--- config.mk ---
export PLATFORM = ihp-sg13g2
export DESIGN_NAME = driver_bus_monitor
export DESIGN_NICKNAME = d
export VERILOG_FILES = /design/src/rtl/driver_bus_monitor.sv
export SDC_FILE = /design/constraint.sdc
export NUM_CORES = 2
export LEC_CHECK = 0
export ABC_AREA = 1
export BUFFER_PORTS_ARGS = -buffer_cell sg13g2_buf_2
export CORE_MARGIN = 35
export CORE_UTILIZATION = 55
export CTS_CLUSTER_SIZE = 4
export DETAILED_ROUTE_END_ITERATION = 8
export HOLD_SLACK_MARGIN = 0.05
export MAX_ROUTING_LAYER = Metal4
export PLACE_DENSITY = 0.87
export SKIP_CTS_REPAIR_TIMING = 1
export SYNTH_ARGS = -nofsm -noshare
export SYNTH_HDL_FRONTEND = slang
export SYNTH_SLANG_ARGS = --single-unit
--- constraint.sdc ---
create_clock -name clk -period 1.9 [get_ports clk]
set_clock_uncertainty 0.1 [all_clocks]
set_input_delay 0.19 -clock clk [delete_from_list [all_inputs] [get_ports clk]]
set_output_delay 0.19 -clock clk [all_outputs]
set_load 0.1 [all_outputs]
--- src/rtl/driver_bus_monitor.sv ---
// Receive-side model of one TLC5957 lane: decodes LAT commands by SCLK-edge count,
// tracks the shift/FC registers and a GS line buffer, and flags protocol errors.
module driver_bus_monitor #(
  parameter int WORDS_PER_LINE = 9
) (
  input  logic                         clk,
  input  logic                         nrst,
  input  logic                         driver_sclk,
  input  logic                         driver_lat,
  input  logic                         driver_sin,
  output logic                         driver_sout,
  output logic                         cmd_valid,
  output logic [2:0]                   cmd_code,
  output logic [47:0]                  fc_reg,
  output logic [48*WORDS_PER_LINE-1:0] gs_data,
  output logic                         gs_valid,
  output logic [3:0]                   err
);

  localparam int IW = (WORDS_PER_LINE > 1) ? $clog2(WORDS_PER_LINE) : 1;
  localparam logic [IW-1:0] LAST = IW'(WORDS_PER_LINE - 1);

  typedef enum logic [2:0] {
    CMD_NONE = 3'd0, CMD_WRTGS = 3'd1, CMD_LATGS = 3'd2, CMD_WRTFC = 3'd3,
    CMD_LINERESET = 3'd4, CMD_READFC = 3'd5, CMD_TMGRST = 3'd6, CMD_FCWRTEN = 3'd7
  } cmd_e;

  typedef enum logic {FC_LOCKED = 1'b0, FC_OPEN = 1'b1} fc_state_e;

  logic [47:0]                          shift_q, shift_d;
  logic [47:0]                          fc_q, fc_d;
  logic [WORDS_PER_LINE-1:0][47:0]      buf_q, buf_d;
  logic [48*WORDS_PER_LINE-1:0]         gs_q, gs_d;
  logic [IW-1:0]                        idx_q, idx_d;
  logic [4:0]                           cnt_q, cnt_d;
  logic                                 lat_q;
  logic                                 gsv_q, gsv_d;
  logic                                 cv_q, cv_d;
  cmd_e                                 code_q, code_d, dec;
  logic [3:0]                           err_q, err_d;
  fc_state_e                            fc_state_q, fc_state_d;
  logic                                 trig;

  assign trig = lat_q & ~driver_lat;

  always_comb begin
    case (cnt_q)
      5'd1:    dec = CMD_WRTGS;
      5'd3:    dec = CMD_LATGS;
      5'd5:    dec = CMD_WRTFC;
      5'd7:    dec = CMD_LINERESET;
      5'd11:   dec = CMD_READFC;
      5'd13:   dec = CMD_TMGRST;
      5'd15:   dec = CMD_FCWRTEN;
      default: dec = CMD_NONE;
    endcase
  end

  always_comb begin
    shift_d    = driver_sclk ? {shift_q[46:0], driver_sin} : shift_q;
    cnt_d      = (driver_sclk && driver_lat && cnt_q != 5'd31) ? cnt_q + 5'd1 : cnt_q;
    fc_d       = fc_q;
    buf_d      = buf_q;
    idx_d      = idx_q;
    gs_d       = gs_q;
    gsv_d      = 1'b0;
    cv_d       = 1'b0;
    code_d     = code_q;
    err_d      = err_q;
    fc_state_d = fc_state_q;
    if (trig) begin
      // Commands act on shift_q as it stood before any shift in the trigger cycle.
      cnt_d      = 5'd0;
      cv_d       = 1'b1;
      code_d     = dec;
      fc_state_d = FC_LOCKED;
      case (dec)
        CMD_NONE: begin
          err_d[0] = 1'b1;
          if (cnt_q > 5'd15) err_d[3] = 1'b1;
        end
        CMD_WRTGS: begin
          buf_d[idx_q] = shift_q;
          if (idx_q == LAST) begin
            idx_d    = '0;
            err_d[2] = 1'b1;
          end else begin
            idx_d = idx_q + 1'b1;
          end
        end
        CMD_LATGS, CMD_LINERESET: begin
          buf_d[idx_q] = shift_q;
          if (idx_q != LAST) err_d[2] = 1'b1;
          for (int i = 0; i < WORDS_PER_LINE; i++)
            gs_d[(WORDS_PER_LINE-1-i)*48 +: 48] = buf_d[i];
          gsv_d = 1'b1;
          idx_d = '0;
        end
        CMD_WRTFC: begin
          if (fc_state_q == FC_OPEN) fc_d = shift_q;
          else err_d[1] = 1'b1;
        end
        CMD_READFC:  shift_d = fc_q;
        CMD_TMGRST:  idx_d = '0;
        CMD_FCWRTEN: fc_state_d = FC_OPEN;
        default: ;
      endcase
    end
  end

  always_ff @(posedge clk or negedge nrst) begin
    if (!nrst) fc_state_q <= FC_LOCKED;
    else       fc_state_q <= fc_state_d;
  end

  always_ff @(posedge clk or negedge nrst) begin
    if (!nrst) begin
      shift_q <= '0;
      fc_q    <= '0;
      buf_q   <= '0;
      gs_q    <= '0;
      idx_q   <= '0;
      cnt_q   <= '0;
      lat_q   <= 1'b0;
      gsv_q   <= 1'b0;
      cv_q    <= 1'b0;
      code_q  <= CMD_NONE;
      err_q   <= '0;
    end else begin
      shift_q <= shift_d;
      fc_q    <= fc_d;
      buf_q   <= buf_d;
      gs_q    <= gs_d;
      idx_q   <= idx_d;
      cnt_q   <= cnt_d;
      lat_q   <= driver_lat;
      gsv_q   <= gsv_d;
      cv_q    <= cv_d;
      code_q  <= code_d;
      err_q   <= err_d;
    end
  end

  assign driver_sout = shift_q[47];
  assign cmd_valid   = cv_q;
  assign cmd_code    = code_q;
  assign fc_reg      = fc_q;
  assign gs_data     = gs_q;
  assign gs_valid    = gsv_q;
  assign err         = err_q;

endmodule
--- ihp-sg13g2_excerpts/config.mk ---
# Excerpt of ihp-sg13g2/config.mk
# A value set with ?= is a default, which the design's own settings replace.
export DONT_USE_CELLS += \
sg13g2_lgcp_1 \
sg13g2_sighold \
sg13g2_slgcp_1 \
sg13g2_dfrbp_2
export IO_PLACER_V ?= Metal2
export IO_PLACER_H ?= Metal3
export MIN_ROUTING_LAYER    ?= Metal2
export MAX_ROUTING_LAYER    ?= Metal5
--- ihp-sg13g2_excerpts/tech.lef ---
# Excerpt of ihp-sg13g2/lef/sg13g2_tech.lef
LAYER Metal2
  TYPE ROUTING ;
  DIRECTION VERTICAL ;
  PITCH 0.48 ;
  WIDTH 0.20 ;
END Metal2
LAYER Metal3
  TYPE ROUTING ;
  DIRECTION HORIZONTAL ;
  PITCH 0.42 ;
  WIDTH 0.20 ;
END Metal3
LAYER Metal4
  TYPE ROUTING ;
  DIRECTION VERTICAL ;
  PITCH 0.48 ;
  WIDTH 0.20 ;
END Metal4
LAYER Metal5
  TYPE ROUTING ;
  DIRECTION HORIZONTAL ;
  PITCH 0.42 ;
  WIDTH 0.20 ;
END Metal5
# Excerpt of ihp-sg13g2/lef/sg13g2_stdcell.lef
SITE CoreSite
  CLASS CORE ;
  SIZE 0.48 BY 3.78 ;
END CoreSite
--- ihp-sg13g2_excerpts/setRC.tcl ---
# Excerpt of ihp-sg13g2/setRC.tcl
# kohm/um and pF/um, for estimates until the routed wires are extracted.
set_layer_rc -layer Metal2 -resistance 2.53519E-03 -capacitance 1.69121E-04
set_layer_rc -layer Metal3 -resistance 1.54329E-03 -capacitance 1.82832E-04
set_layer_rc -layer Metal4 -resistance 6.31424E-04 -capacitance 1.66454E-04
set_layer_rc -layer Metal5 -resistance 6.84051E-04 -capacitance 8.57431E-05
set_wire_rc -signal -resistance 2.07259E-03 -capacitance 1.73072E-04
set_wire_rc -clock -resistance 2.48603E-03 -capacitance 1.44812E-04
--- ihp-sg13g2_excerpts/cells.lib ---
/* Parts of the Liberty data used for synthesis and timing (excerpt, values as in the source).
   Cells: for some kinds of gate, the type with the most instances after synthesis. It also covers
   part of the worst setup path after synthesis. Delay tables are given for some arcs of that path.
   The other tables are samples, cut to their first index points. Everything else is left out. */
/* ihp-sg13g2/lib/sg13g2_stdcell_typ_1p20V_25C.lib */
library (sg13g2_stdcell_typ_1p20V_25C) {
  delay_model : table_lookup;
  capacitive_load_unit (1,pf);
  leakage_power_unit : "1pW";
  time_unit : "1ns";
  voltage_unit : "1V";
  input_threshold_pct_fall : 50;
  input_threshold_pct_rise : 50;
  nom_temperature : 25;
  nom_voltage : 1.2;
  output_threshold_pct_fall : 50;
  output_threshold_pct_rise : 50;
  slew_lower_threshold_pct_fall : 20;
  slew_lower_threshold_pct_rise : 20;
  slew_upper_threshold_pct_fall : 80;
  slew_upper_threshold_pct_rise : 80;
  operating_conditions (sg13g2_stdcell_typ_1p20V_25C) {
    process : 1;
    temperature : 25;
    voltage : 1.2;
  }
  lu_table_template (TIMING_DELAY_7x7ds1) {
    variable_1 : input_net_transition;
    variable_2 : total_output_net_capacitance;
  }
  power_lut_template (passive_POWER_7x1ds1) {
    variable_1 : input_transition_time;
  }
  cell (sg13g2_buf_4) {
    area : 14.5152;
    pin (X) {
      direction : "output";
      function : "A";
      timing () {
        related_pin : "A";
        timing_sense : positive_unate;
        timing_type : combinational;
        cell_rise (TIMING_DELAY_7x7ds1) {
          index_1 ("0.0186, 0.0966, 0.174, 0.3294, 0.6408, 1.263, 2.5074");
          index_2 ("0.001, 0.0936, 0.156, 0.2592, 0.432, 0.72, 1.2");
          values ( \
            "0.0708627, 0.146472, 0.190494, 0.262318, 0.382614, 0.582578, 0.915767", \
            "0.112562, 0.189354, 0.233147, 0.305124, 0.425221, 0.625319, 0.958699", \
            "0.142069, 0.221334, 0.264958, 0.336668, 0.456993, 0.657009, 0.989728", \
            "0.186016, 0.270647, 0.313167, 0.384914, 0.504516, 0.704125, 1.03711", \
            "0.250398, 0.343617, 0.387176, 0.458528, 0.576566, 0.774763, 1.10751", \
            "0.343592, 0.452729, 0.497676, 0.567669, 0.685707, 0.882699, 1.21466", \
            "0.476174, 0.609273, 0.659483, 0.731131, 0.84833, 1.04444, 1.3752" \
          );
        }
      }
    }
    pin (A) {
      direction : "input";
      capacitance : 0.00370215;
      rise_capacitance : 0.0038592;
      fall_capacitance : 0.00354511;
    }
  }
  cell (sg13g2_dfrbpq_1) {
    area : 48.9888;
    cell_leakage_power : 510.516;
    pin (Q) {
      direction : "output";
      function : "IQ";
      timing () {
        related_pin : "CLK";
        timing_sense : non_unate;
        timing_type : rising_edge;
        cell_rise (TIMING_DELAY_7x7ds1) {
          index_1 ("0.0186, 0.0966, 0.174, 0.3294, 0.6408, 1.263, 2.5074");
          index_2 ("0.001, 0.0234, 0.039, 0.0648, 0.108, 0.18, 0.3");
          values ( \
            "0.156312, 0.221556, 0.264872, 0.336742, 0.456284, 0.655461, 0.98727", \
            "0.193883, 0.259702, 0.303134, 0.374646, 0.494267, 0.693571, 1.02603", \
            "0.219552, 0.28525, 0.328671, 0.400172, 0.519756, 0.718981, 1.05283", \
            "0.258003, 0.323679, 0.367198, 0.438686, 0.558207, 0.75734, 1.0894", \
            "0.313349, 0.378983, 0.422406, 0.494019, 0.613563, 0.812697, 1.14462", \
            "0.389671, 0.455303, 0.498808, 0.570266, 0.689911, 0.889149, 1.22102", \
            "0.492522, 0.55849, 0.601935, 0.673454, 0.793027, 0.992345, 1.32417" \
          );
        }
      }
    }
    pin (CLK) {
      direction : "input";
      capacitance : 0.00276968;
      rise_capacitance : 0.00296935;
      fall_capacitance : 0.00253673;
      internal_power () {
        rise_power (passive_POWER_7x1ds1) {
          index_1 ("0.0186, 0.0966, 0.174");
          values ( \
            "0.0110468, 0.0106605, 0.0106869" \
          );
        }
      }
    }
    pin (D) {
      direction : "input";
      capacitance : 0.00141962;
      rise_capacitance : 0.00140953;
      fall_capacitance : 0.00142972;
    }
    pin (RESET_B) {
      direction : "input";
      capacitance : 0.00508666;
      rise_capacitance : 0.00509659;
      fall_capacitance : 0.00507838;
    }
    ff (IQ,IQN) {
      clear : "RESET_B'";
      clocked_on : "CLK";
      next_state : "D";
    }
  }
  cell (sg13g2_inv_1) {
    area : 5.4432;
    cell_leakage_power : 63.0032;
    pin (Y) {
      direction : "output";
      function : "!(A)";
    }
    pin (A) {
      direction : "input";
      capacitance : 0.00286745;
      rise_capacitance : 0.0029192;
      fall_capacitance : 0.00281571;
    }
  }
  cell (sg13g2_mux2_1) {
    area : 18.144;
    cell_leakage_power : 246.339;
    pin (X) {
      direction : "output";
      function : "(!S*A0)+(S*A1)";
    }
    pin (A0) {
      direction : "input";
      capacitance : 0.00278055;
      rise_capacitance : 0.00282301;
      fall_capacitance : 0.00273808;
    }
    pin (A1) {
      direction : "input";
      capacitance : 0.00288461;
      rise_capacitance : 0.0029269;
      fall_capacitance : 0.00284232;
    }
    pin (S) {
      direction : "input";
      capacitance : 0.00505031;
      rise_capacitance : 0.00509659;
      fall_capacitance : 0.00500403;
    }
  }
  cell (sg13g2_nand2_1) {
    area : 7.2576;
    cell_leakage_power : 81.2456;
    pin (Y) {
      direction : "output";
      function : "!(A*B)";
    }
    pin (A) {
      direction : "input";
      capacitance : 0.00288593;
      rise_capacitance : 0.00292764;
      fall_capacitance : 0.00284422;
    }
    pin (B) {
      direction : "input";
      capacitance : 0.00297812;
      rise_capacitance : 0.00309603;
      fall_capacitance : 0.0028602;
    }
  }
  cell (sg13g2_nand2_2) {
    area : 10.8864;
    pin (Y) {
      direction : "output";
      function : "!(A*B)";
      timing () {
        related_pin : "B";
        timing_sense : negative_unate;
        timing_type : combinational;
        cell_fall (TIMING_DELAY_7x7ds1) {
          index_1 ("0.0186, 0.0966, 0.174, 0.3294, 0.6408, 1.263, 2.5074");
          index_2 ("0.001, 0.0468, 0.078, 0.1296, 0.216, 0.36, 0.6");
          values ( \
            "0.0335398, 0.133185, 0.199677, 0.309473, 0.493418, 0.799786, 1.31017", \
            "0.0573555, 0.170153, 0.237361, 0.347459, 0.53152, 0.838136, 1.34871", \
            "0.0707263, 0.201703, 0.271956, 0.383336, 0.567648, 0.874229, 1.38559", \
            "0.0874377, 0.253501, 0.332187, 0.450887, 0.638709, 0.946017, 1.45676", \
            "0.109149, 0.33448, 0.431088, 0.567201, 0.771483, 1.08904, 1.60204", \
            "0.141235, 0.454795, 0.580609, 0.752435, 0.993675, 1.34648, 1.8855", \
            "0.190172, 0.620193, 0.797667, 1.02807, 1.33693, 1.76615, 2.37824" \
          );
        }
      }
    }
    pin (A) {
      direction : "input";
      capacitance : 0.00559162;
      rise_capacitance : 0.00568422;
      fall_capacitance : 0.00549903;
    }
    pin (B) {
      direction : "input";
      capacitance : 0.00571313;
      rise_capacitance : 0.00595231;
      fall_capacitance : 0.00547395;
    }
  }
  cell (sg13g2_o21ai_1) {
    area : 9.072;
    cell_leakage_power : 126.64;
    pin (Y) {
      direction : "output";
      function : "!((A1+A2)*B1)";
    }
    pin (A1) {
      direction : "input";
      capacitance : 0.00337155;
      rise_capacitance : 0.00346418;
      fall_capacitance : 0.00327892;
    }
    pin (A2) {
      direction : "input";
      capacitance : 0.0033406;
      rise_capacitance : 0.00352754;
      fall_capacitance : 0.00315366;
    }
    pin (B1) {
      direction : "input";
      capacitance : 0.00320963;
      rise_capacitance : 0.00329962;
      fall_capacitance : 0.00311964;
    }
  }
}
# Word level (Yosys, flattened, before mapping)
# Index checks and enable logic that the tools add are counted.
[classes]
n_addsub = 2
n_eq_ne = 19
order_cmp = 3
reduce_logical = 18
n_bitwise = 3
mux = 18
[ops]
columns = ["operator", "n"]
rows = [
  ["bitwise mux 432 bit", 1],
  ["demux 48 bit (select 4 bit)", 1],
  ["two-way mux 48 bit", 4],
  ["case mux 3 bit (7 select lines)", 1],
  ["== test 5 x 4 -> 1 bit (second input constant)", 3],
  ["== test 3 bit (second input constant)", 4],
  ["== test 5 x 3 -> 1 bit (second input constant)", 2],
  ["two-way mux 5 bit", 2],
  ["AND reduction 3 bit", 3],
  ["case mux 4 bit (2 select lines)", 1],
  ["AND reduction 2 bit", 4],
  ["== test 3 x 2 -> 1 bit (second input constant)", 2],
  ["two-way mux 1 bit", 6],
  ["nonzero test 2 bit", 3],
  ["OR reduction 3 bit", 2],
  ["adder 5 x 1 -> 5 bit (second input constant)", 1],
  ["== test 5 x 1 -> 1 bit (second input constant)", 1],
  ["== test 5 x 2 -> 1 bit (second input constant)", 1],
  ["> comparator 5 x 4 -> 1 bit (second input constant)", 1],
  ["< comparator 4 x 5 -> 1 bit (second input constant)", 1],
  ["!= test 5 bit (second input constant)", 1],
  ["adder 4 x 1 -> 4 bit (second input constant)", 1],
  ["== test 4 bit (second input constant)", 1],
  [">= comparator 4 x 1 -> 1 bit (second input constant)", 1],
  ["11 further kinds", 15],
]
[totals]
reg_bits = 980
input_bits = 5
out_inout_bits = 490

# Logic depth before layout (Yosys ltp)
[depth]
word_depth = 6
ltp_mapped = 12
mapped_depth_nobuf = 10

# Worst setup path after synthesis
# OpenSTA, ideal clock, no wires.
[synth_path]
path_type = "register to register"
startpoint = "register cnt_q[0]"
endpoint = "register buf_q[100] in the netlist's numbering"
path_buffers = 5
required_time_ns = 1.674
arrival_ns = 1.100
setup_slack_ns = 0.574
stages_incl_launch_ff = 12
cell_sequence = "dfrbpq_1 > nand2_2 > nor3_2 > nand2_2 > buf_4 > o21ai_1 > buf_4 > buf_16 > buf_16 > buf_8 > nand2_2 > o21ai_1"
[synth_via]
elab_chain_cells = 5
elab_cells_between_ends = 13
cone_classes = "eq/ne: 10; mux: 1; reduce/logical: 2"
[synth_rtl]
columns = ["element", "line", "source"]
rows = [
  ["from (decl)", "35", "logic [4:0] cnt_q, cnt_d;"],
  ["from (signal assigned)", "135", "cnt_q <= cnt_d;"],
  ["== test 5 x 4 -> 1 bit (tied with other cells)", "47", "case (cnt_q)"],
  ["case mux 3 bit (7 select lines) *", "47", ""],
  ["== test 3 x 2 -> 1 bit (tied with other cells)", "77", "case (dec)"],
  ["OR reduction 3 bit (no line) *", "--", ""],
  ["AND reduction 2 bit (no line) *", "--", ""],
  ["to (signal assigned)", "132", "buf_q <= buf_d;"],
  ["to (decl)", "32", "logic [WORDS_PER_LINE-1:0][47:0] buf_q, buf_d;"],
]
# Every way passes the cells marked *; elsewhere a longest branch is shown, timed or not.
# A chain may end at the register's enable or synchronous reset.

# Worst setup path in the final report
[layout_path]
startpoint = "register cnt_q[3]"
endpoint = "register buf_q[390] in the netlist's numbering"
# The elaborated chain is that of the path after synthesis.

# Cells and area after synthesis, for the excerpt's cell types
[synth_cell_usage]
columns = ["cell_type", "n", "area_um2"]
rows = [
  ["dfrbpq_1", 980, 48009.0],
  ["o21ai_1", 965, 8754.5],
  ["nand2_1", 877, 6364.9],
  ["inv_1", 540, 2939.3],
  ["mux2_1", 433, 7856.4],
  ["nand2_2", 123, 1339.0],
  ["buf_4", 49, 711.2],
  ["types not in the excerpt (16)", 435, 5439.6],
  ["all cells", 4402, 81413.9],
]

# Slew, load and delay along the worst setup path after synthesis
# OpenSTA, ideal clock, no wires.
[synth_path_start]
path_type = "register to register"
launch_clock_arrival_ns = 0.0000
[synth_arcs]
columns = ["cell_type", "arc", "edge_in_out", "input_slew_ns", "fanout", "load_pF", "arc_delay_ns", "out_arrival_ns"]
rows = [
  ["dfrbpq_1", "CLK -> Q", "rise -> rise", 0.0000, 3, 0.0120, 0.1792, 0.1792],
  ["nand2_2", "B -> Y", "rise -> fall", 0.0592, 5, 0.0200, 0.0900, 0.2693],
  ["nor3_2", "C -> Y", "fall -> rise", 0.0756, 5, 0.0177, 0.1403, 0.4096],
  ["nand2_2", "A -> Y", "rise -> fall", 0.1508, 1, 0.0036, 0.0646, 0.4742],
  ["buf_4", "A -> X", "fall -> fall", 0.0460, 8, 0.0224, 0.0906, 0.5648],
  ["o21ai_1", "B1 -> Y", "fall -> rise", 0.0328, 1, 0.0039, 0.0409, 0.6057],
  ["buf_4", "A -> X", "rise -> rise", 0.0829, 4, 0.0435, 0.1404, 0.7460],
  ["buf_16", "A -> X", "rise -> rise", 0.0612, 8, 0.0821, 0.0927, 0.8387],
  ["buf_16", "A -> X", "rise -> rise", 0.0359, 10, 0.1561, 0.0951, 0.9339],
  ["buf_8", "A -> X", "rise -> rise", 0.0528, 10, 0.0568, 0.0944, 1.0283],
  ["nand2_2", "A -> Y", "rise -> fall", 0.0426, 1, 0.0031, 0.0392, 1.0675],
  ["o21ai_1", "B1 -> Y", "fall -> rise", 0.0349, 1, 0.0014, 0.0327, 1.1002],
]
[synth_capture]
arrival_ns = 1.1002
required_time_ns = 1.6737
setup_slack_ns = 0.5735

==> summary.txt <==
Finish
  – Non-Filler Instances: 5627
  – Inserted Diodes: 0
  – Filler instances: 5439
  – Final net count: 5623
  – Share of cells above drive strength 1: 0.202
  – Synthesis-to-finish area growth: 26.0%
  – Final Cell Area: 0.103 mm2
  – Finished Core Util: 0.699

STA
  – Final period utilization: 0.960
  – RSZ-0062 raised after global routing: no
  – Final worst setup slack: 0.0768 ns
  – Achievable Freq: 0.548 GHz
  – Min Tclk post-route: 1.82 ns
  – Relative slew slack: 0.803
  – Endpoints failing setup: 0
  – Worst-Margin Slew: 0.493 ns
  – Final Max Slew Viols: 0
  – Hold Fails Final Rpt: 0
  – Max-fanout violation count: 1

GRT
  – Initial antenna violation count: 0
  – First-pass GRT wire length: 325 mm
  – Largest net degree at the start of global routing: 17
  – Vias in the first global route: 37671
  – Tot GR Track Use: 0.188
  – Grt total ovfl: 0

Power
  – PnR Total Power: 110 mW
  – Cell leakage power: 3870 nW
  – Internal power: 72.9 mW
  – Sw Share: 0.340
  – Net Switching: 37.6 mW
  – Combinational share of power: 0.288
  – Clock share of power: 0.318
  – Maximum vdd drop: 32.4 mV
  – Reg power frac: 0.394
  – Pwr Density: 1080 mW/mm2

Floorplan
  – Die area: 0.207 mm2
  – Initial core utilization: 0.555
  – Die W: 455 um
  – I/O pin count: 495
  – Well Taps: 0
  – Row cnt: 101
  – Die Ht: 455 um
  – Core ar.: 0.147 mm2

Logic synthesis
  – Post-synth net total: 4407
  – Syn Inst Count: 4402
  – Syn Area/Cell: 18.5 um2
  – Yosys warns: 1
  – Cell Area, Synth: 0.0814 mm2
  – Sequential-to-total area share from yosys stat: 0.590
  – Commonest cells in the netlist: dfrbpq_1 (980), o21ai_1 (965), nand2_1 (877)
  – Main synth FF type: dfrbpq_1
  – Post-synth top area share: 0.590
  – Most common cell in the netlist: dfrbpq_1
  – Yosys top cell by area: dfrbpq_1
  – Yosys cell types: 23
  – Synth area leaders: dfrbpq_1 (59%), o21ai_1 (11%), mux2_1 (9.6%)
  – Flops & latches, synth: 980

Placement
  – DP Worst Slack: -0.0959 ns
  – Port Buffers: 494
  – Gpl congestion: 0.692
  – DP Cell Count: 5287
  – Placed inst area: 0.0872 mm2
  – Dpl hpwl: 149 mm

Detailed routing
  – First drt pass iteration count: 5
  – Vias post-DR: 39345
  – Initial detailed-routing violation count: 3661
  – Drt wl/cell: 40.3 um
  – ANT nets after route: 0
  – Drc violations: 0
  – Total Routed Length: 227 mm
  – Via density per instance: 6.99

Clock tree
  – Clock transition at path regs: 0.02 ns
  – Root buffer cell: buf_16
  – Clk Latency, worst-skew pair: 0.42 ns
  – Clock sink count: 980
  – Max Root-Sink Buffers: 4
  – Total CTS buffers: 326
  – CTS tree: built
  – Deepest level of the CTS H-tree: 6

Worst setup path
  – Largest stage delay on the critical path: 0.22 ns
  – WS Path Type: flop to flop
  – CP Cell Sequence: nor2_1 > nand2_2 > inv_4 > nand2_1 > o21ai_1 > buf_2 > buf_8 > buf_2 > buf_1 > nand2_1 > o21ai_1
  – Kind of end point of the critical path: flop
  – Kind of start point of the critical path: flop
  – Critical path required time: 2.08 ns
  – Crit path max-delay cell type: dfrbpq_1
  – Flop-to-flop setup slack: 0.08 ns
  – CP max FO: 8
  – Worst EP arrival: 2.00 ns

Status
  – Status: finished with violations
  – Failing checks: fanout limit

Min path
  – Worst Hold Class: input pin to async pin

Run
  – Max Cap Viol: 0
[layout make-up]
class	count	area (um2)	area share
Inverter	544	2970	0.0290
Timing Repair Buffer	1224	10700	0.104
Multi-Input combinational cell	2542	25600	0.250
Clock buffer	337	15300	0.149
Sequential cell	980	48000	0.468
[kinds of logic after synthesis]
group,Yosys count,synth area share
AOI/OAI and AO/OA,1024,0.114
xor gates and xnor gates,1,0.000178
buffers and inverters,880,0.0954
DFF,980,0.590
muxes,433,0.0965
and+or+nand+nor,1084,0.104
[power by group through the flow]
stage                     sequential [mW]  clock [mW]  combinational (mW)
after floorplan                      57.2           0                8.40
after global placement               42.8           0                30.2
after detailed placement             43.1           0                30.8
after CTS                            43.4        35.0                31.8
after global routing                 44.0        36.0                33.3
final                                43.5        35.2                31.8
[layer usage]
layer / vias to the layer above / wire [um] / GRT usage
Metal5: - / 0 / -
Metal4: 0 / 25700 / 0.0279
Metal3: 2862 / 87100 / 0.185
Metal2: 19039 / 114000 / 0.350
Metal1: 17444 / - / -
[final timing paths]
kind,to,from,cells past startpoint
max,buf_q[390],cnt_q[3],11
min,fc_reg[43],nrst,2
max reg2reg,buf_q[390],cnt_q[3],11
min reg2reg,err[3],err[3],1
max in group asynchronous,gs_data[327],nrst,5
min in group clk,lat_q,driver_lat,2
[placed cells by master (no fill, tap or decap), drive strengths merged]
cell type    netlist  routed
dfrbpq           980     980
buf              336    1558
dlygate4sd3        0       3
nand2           1000    1000
nand3              9       9
mux2             433     433
nor2              11      11
a21oi             57      57
nor2b             54      54
o21ai            965     965
xnor2              1       1
nor3               6       6
a21o               2       2
inv              544     544
nand2b             4       4
[stage by stage]
stage | setup TNS, ns | hold WS (ns)
finish | 0 | 0.124
global route | 0 | 0.0682
CTS | -0.816 | -0.281
detailed placement | -0.405 | 0.177
global placement | -0.373 | 0.174
floorplan | 0 | 0.122
[worst max-delay path, delay by kind of cell (launching register included)]
kind	cells	cell delay [ns]
buf+inv	5	0.67
simple gates	4	0.44
compound gates	2	0.26
flops	1	0.22
(Power assumes the default switching activity.)
